==> config.mk <==
export PLATFORM = ihp-sg13g2
export DESIGN_NAME = vector_mac_engine
export DESIGN_NICKNAME = d
export VERILOG_FILES = /design/src/rtl/vector_mac_pkg.sv /design/src/rtl/vec_lane_mul.sv /design/src/rtl/vector_mac_engine.sv
export SDC_FILE = /design/constraint.sdc
export NUM_CORES = 2
export LEC_CHECK = 0
export BUFFER_PORTS_ARGS = -buffer_cell sg13g2_buf_2
export CAP_MARGIN = 30
export CORE_MARGIN = 24
export CORE_UTILIZATION = 45
export CTS_CLUSTER_SIZE = 8
export DETAILED_ROUTE_END_ITERATION = 16
export GPL_TIMING_DRIVEN = 0
export PLACE_DENSITY = 0.59
export SLEW_MARGIN = 20
export SYNTH_ARGS = -nofsm -noshare
export SYNTH_HDL_FRONTEND = slang
export SYNTH_SLANG_ARGS = --single-unit
==> constraint.sdc <==
create_clock -name clk -period 8.9 [get_ports clk]
set_clock_uncertainty 0.1 [all_clocks]
set_input_delay 0 -clock clk [delete_from_list [all_inputs] [get_ports clk]]
set_output_delay 0 -clock clk [all_outputs]
set_load 0.1 [all_outputs]
==> src/rtl/vector_mac_pkg.sv <==
// rtl/vector_mac_pkg.sv - shared encodings for the vector multiply-accumulate engine
package vector_mac_pkg;

    typedef enum logic {
        MODE_ELEMWISE = 1'b0,
        MODE_DOT      = 1'b1
    } mac_mode_e;

    typedef enum logic [1:0] {
        ST_IDLE    = 2'd0,
        ST_COMPUTE = 2'd1,
        ST_DONE    = 2'd2
    } mac_state_e;

    function automatic int acc_width(input int data_width, input int vector_size);
        return 2 * data_width + $clog2(vector_size);
    endfunction

endpackage

==> src/rtl/vec_lane_mul.sv <==
// rtl/vec_lane_mul.sv - one unsigned multiplier lane with saturation clamp and overflow flag
module vec_lane_mul #(
    parameter int DATA_WIDTH = 16
) (
    input  logic [DATA_WIDTH-1:0]   a,
    input  logic [DATA_WIDTH-1:0]   b,
    input  logic                    saturate,
    output logic [2*DATA_WIDTH-1:0] product,
    output logic [DATA_WIDTH-1:0]   clamped,
    output logic                    overflow
);

    always_comb begin
        product  = {{DATA_WIDTH{1'b0}}, a} * {{DATA_WIDTH{1'b0}}, b};
        overflow = |product[2*DATA_WIDTH-1:DATA_WIDTH];
        clamped  = (saturate && overflow) ? {DATA_WIDTH{1'b1}} : product[DATA_WIDTH-1:0];
    end

endmodule

==> src/rtl/vector_mac_engine.sv <==
// rtl/vector_mac_engine.sv - multi-beat element-wise multiply / dot-product engine
module vector_mac_engine
    import vector_mac_pkg::*;
#(
    parameter int VECTOR_SIZE = 8,
    parameter int DATA_WIDTH  = 16,
    parameter int LANES       = 2
) (
    input  logic                                         clk,
    input  logic                                         rst_n,
    input  logic                                         start,
    input  logic                                         mode,
    input  logic                                         saturate,
    input  logic [DATA_WIDTH*VECTOR_SIZE-1:0]            vector_a,
    input  logic [DATA_WIDTH*VECTOR_SIZE-1:0]            vector_b,
    output logic [DATA_WIDTH*VECTOR_SIZE-1:0]            result,
    output logic [2*DATA_WIDTH+$clog2(VECTOR_SIZE)-1:0]  dot_result,
    output logic                                         busy,
    output logic                                         done,
    output logic                                         overflow
);

    localparam int BEATS     = VECTOR_SIZE / LANES;
    localparam int ACC_WIDTH = acc_width(DATA_WIDTH, VECTOR_SIZE);
    localparam int BEAT_W    = (BEATS > 1) ? $clog2(BEATS) : 1;
    localparam int VEC_W     = DATA_WIDTH * VECTOR_SIZE;
    localparam logic [BEAT_W-1:0] LAST_BEAT = BEAT_W'(BEATS - 1);

    generate
        if (VECTOR_SIZE % LANES != 0) begin : g_bad_lanes
            $error("vector_mac_engine: VECTOR_SIZE must be a multiple of LANES");
        end
    endgenerate

    mac_state_e              state_q;
    mac_state_e              state_d;
    logic                    accept;
    logic [BEAT_W-1:0]       beat_q;
    logic [VEC_W-1:0]        a_q;
    logic [VEC_W-1:0]        b_q;
    mac_mode_e               mode_q;
    logic                    sat_q;

    logic [DATA_WIDTH-1:0]   lane_a       [LANES];
    logic [DATA_WIDTH-1:0]   lane_b       [LANES];
    logic [DATA_WIDTH-1:0]   lane_clamped [LANES];
    logic [2*DATA_WIDTH-1:0] lane_prod    [LANES];
    logic [LANES-1:0]        lane_ovf;
    logic [ACC_WIDTH-1:0]    beat_sum;

    // Each beat feeds the lanes a contiguous group of LANES elements.
    always_comb begin
        for (int l = 0; l < LANES; l++) begin
            lane_a[l] = a_q[(int'(beat_q) * LANES + l) * DATA_WIDTH +: DATA_WIDTH];
            lane_b[l] = b_q[(int'(beat_q) * LANES + l) * DATA_WIDTH +: DATA_WIDTH];
        end
    end

    generate
        for (genvar g = 0; g < LANES; g++) begin : g_lane
            vec_lane_mul #(
                .DATA_WIDTH(DATA_WIDTH)
            ) u_lane (
                .a       (lane_a[g]),
                .b       (lane_b[g]),
                .saturate(sat_q),
                .product (lane_prod[g]),
                .clamped (lane_clamped[g]),
                .overflow(lane_ovf[g])
            );
        end
    endgenerate

    always_comb begin
        beat_sum = '0;
        for (int l = 0; l < LANES; l++) begin
            beat_sum = beat_sum + ACC_WIDTH'(lane_prod[l]);
        end
    end

    always_comb begin
        state_d = state_q;
        accept  = 1'b0;
        case (state_q)
            ST_IDLE: begin
                if (start) begin
                    accept  = 1'b1;
                    state_d = ST_COMPUTE;
                end
            end
            ST_COMPUTE: begin
                if (beat_q == LAST_BEAT) begin
                    state_d = ST_DONE;
                end
            end
            ST_DONE: state_d = ST_IDLE;
            default: state_d = ST_IDLE;
        endcase
        busy = (state_q == ST_COMPUTE) || (state_q == ST_DONE);
        done = (state_q == ST_DONE);
    end

    always_ff @(posedge clk or negedge rst_n) begin
        if (!rst_n) begin
            state_q <= ST_IDLE;
        end else begin
            state_q <= state_d;
        end
    end

    // Products land directly in the output registers; they hold after DONE until the next accept.
    always_ff @(posedge clk or negedge rst_n) begin
        if (!rst_n) begin
            beat_q     <= '0;
            a_q        <= '0;
            b_q        <= '0;
            mode_q     <= MODE_ELEMWISE;
            sat_q      <= 1'b0;
            result     <= '0;
            dot_result <= '0;
            overflow   <= 1'b0;
        end else if (accept) begin
            beat_q     <= '0;
            a_q        <= vector_a;
            b_q        <= vector_b;
            mode_q     <= mac_mode_e'(mode);
            sat_q      <= saturate;
            result     <= '0;
            dot_result <= '0;
            overflow   <= 1'b0;
        end else if (state_q == ST_COMPUTE) begin
            beat_q <= (beat_q == LAST_BEAT) ? '0 : beat_q + BEAT_W'(1);
            if (mode_q == MODE_DOT) begin
                dot_result <= dot_result + beat_sum;
            end else begin
                for (int l = 0; l < LANES; l++) begin
                    result[(int'(beat_q) * LANES + l) * DATA_WIDTH +: DATA_WIDTH] <= lane_clamped[l];
                end
                if (|lane_ovf) begin
                    overflow <= 1'b1;
                end
            end
        end
    end

endmodule

==> flow_summary_export.csv <==
group,metric,value,unit
setup_path,critical_path_class,"flip-flop to flip-flop",
synth,syn_nets,6399,
clock_network,clock_latency,0.32,ns
drt,via_per_inst,6.52,
synth,synth_top_cell_by_area,"dfrbpq_1",
grt,grt_pass1_wl,351000,microns
layout,postLayoutCellArea,96200,sq um
drt,metal3WireLength,117000,microns
sta,setup_violations,0,
grt,grtUsageTotal,13.3,%
setup_path,cpMostUsedCell,"xnor2_1",
placement,dp_slack,-1.03,ns
synth,ys_ff_latch,426,
setup_path,slowest_delay,0.28,ns
setup_path,crit_fanout,8,
synth,yosysTopAreaCellShare,25.4,%
clock_network,numCtsBuffers,63,
placement,gp_congestion,0.563,
synth,synth_area,82300,sq um
placement,numPortBuffers,426,
drt,wl_metal4,10600,microns
sta,drv_slew,0,
grt,grt_remaining_overflow,0,
synth,ys_types,40,
sta,whs,0.149,ns
floorplan,die_h,476,microns
sta,relSlewSlack,74.5,%
flow_run,max_cap_viol_count,0,
setup_path,cpMaxStageDelayCell,"or4_1",
drt,vias,47200,
drt,route.detailed.drc,0,
floorplan,die_x,476,microns
sta,rsz0062_at_grt,"no",
synth,syn_area_per_cell,13.4,sq um
layout,synthToLayoutAreaGrowth,16.9,%
synth,synth_seq_area_share,25.4,%
floorplan,io_pins,427,
sta,setup_ws,0.514,ns
grt,grt_pass1_vias,46808,
drt,finalWirelength,242000,microns
synth,ys_top_cells_by_area,"dfrbpq_1 (25%), xnor2_1 (13%), nand2_1 (8.0%)",
clock_network,path_clk_slew,0.03,ns
min_path,hp-class,"input port to flip-flop",
floorplan,coreArea,181000,sq um
synth,synth_cells,6138,
clock_network,cts_sinks,426,
drt,drt_iter0_markers,2765,
clock_network,cts_max_path_buffers,3,
sta,post-route-period-util,94.2,%
setup_path,cp-end-kind,"flip-flop",
floorplan,start_util,45.5,%
drt,drt-metal2-wl,114000,microns
floorplan,num_rows,112,
synth,yosysWarnings,1,
drt,post_drt_wl_per_cell,33.5,microns
setup_path,cp-start-kind,"flip-flop",
drt,ant_nets,0,
grt,grt_max_degree,9,
layout,drive_above_1_share,11.0,%
floorplan,n_tap_cell,0,
clock_network,cts_tree,"done",
placement,placed_area,88400,sq um
outcome,status,"finished, final reports clean",
clock_network,h-tree-depth,3,
clock_network,cts_root_buffer,"buf_16",
grt,grt_antenna_before_repair,1,
setup_path,crit_arrival,8.47,ns
floorplan,die-area,226000,sq um
drt,first_pass_iters,5,
sta,period_minus_slack,8.39,ns
setup_path,cp.required,8.98,ns
sta,finalHoldViolations,0,
sta,tightestPinTransition,0.639,ns
sta,drv_fanout,0,
layout,fin_nets,7498,
sta,clock.fmax,119,MHz
placement,post-dp-hpwl,196000,microns
[flip-flops by register name, summed over array words and instances, names as in the netlist]
signal	flops
a_q	128
b_q	128
beat_q	2
dot_result	35
mode_q	1
overflow	1
result	128
sat_q	1
state_q	2
[cell usage after synthesis (all sizes together)]
cell type	count
and2	141
a221oi	73
nor2b	75
nand2b	106
or2	87
xnor2	723
dfrbpq	426
xor2	245
and4	31
or3	33
nand2	908
nor4	33
nor2	352
or4	14
mux4	64
nand3	226
and3	36
buf	647
nand3b	33
a21o	206
o21ai	628
nand4	85
mux2	302
nor3	79
a22oi	108
inv	146
a21oi	331
[final timing paths]
path                              start             end  slack (ns)  depth (start not counted)
max                           beat_q[1]  dot_result[34]        0.51                         57
min                        vector_a[86]         a_q[86]        0.15                          3
max reg2reg                   beat_q[1]  dot_result[34]        0.51                         57
min reg2reg                  result[52]      result[52]        0.18                          2
max in group asynchronous         rst_n         b_q[72]        6.90                          8
min in group asynchronous         rst_n         a_q[94]        0.38                          3
[worst max-delay path: cells and delay by family, from the launching register on]
kind                   cells  cell delay, ns
buffers and inverters     18            2.52
AO/OA/AOI/OAI             18            2.24
XOR/XNOR                  10            1.39
AND/OR/NAND/NOR            9            1.38
multiplexers               2            0.43
flip-flops                 1            0.19
[final cells by class]
| class | count | area [sq um] |
|---|---|---|
| diodes | 1 | 5.44 |
| plain buffers | 647 | 6150 |
| clock buffers | 66 | 2990 |
| fillers | 10474 | 84600 |
| inverters | 146 | 797 |
| multi-input cells | 4919 | 54500 |
| flip-flops and latches | 426 | 20900 |
| repair buffers | 1034 | 10900 |
[what timing repair did]
action                                  in CTS  in global routing
hold endpoints to repair                   259                  0
gates resized for setup                     22                 34
pin swaps                                    7                 22
endpoints found under the setup margin     139                135
cloned                                       0                  0
hold buffers                               259                  0
setup buffers                               14                 21
[cell families after synthesis]
family          Yosys count  share of synthesized area, %
compound gates         1346                          16.5
xor+xnor                968                          17.1
simple gates           2239                          23.0
mux                     366                          9.62
flops                   426                          25.4
buf+inv                 793                          8.43
[per-stage QoR]
step	util (%)	setup TNS [ns]	cells
final	53.2	0	7239
after global routing	53.2	0	7238
after CTS	53.0	0	7217
after detailed placement	48.9	-67.46	6878
after global placement	47.6	0	6564
after floorplan	-	0	6138
[layer usage]
layer   track usage (%)  part of all wire, %
Metal3             23.5                   48
Metal2             29.7                   47
Metal5           0.0888                 0.33
Metal4            0.467                  4.4
[cell usage in the layout, fill, tap and decap left out, types with 39 or more instances in the layout]
master	n
a22oi_1	108
xnor2_1	723
dlygate4sd3_1	259
buf_2	575
and2_1	141
nand2b_1	106
dfrbpq_1	426
mux4_1	64
buf_4	77
nor2_1	345
a221oi_1	73
a21o_1	206
nand2_1	904
buf_8	39
nand4_1	85
xor2_1	245
a21oi_1	323
mux2_1	302
o21ai_1	628
nor2b_1	74
buf_16	72
nor3_1	76
buf_1	725
inv_1	145
or2_1	86
nand3_1	226
Power is left out: the tool's default activity adds up to more than one toggle a clock period on the data nets, which glitch-free logic cannot reach.
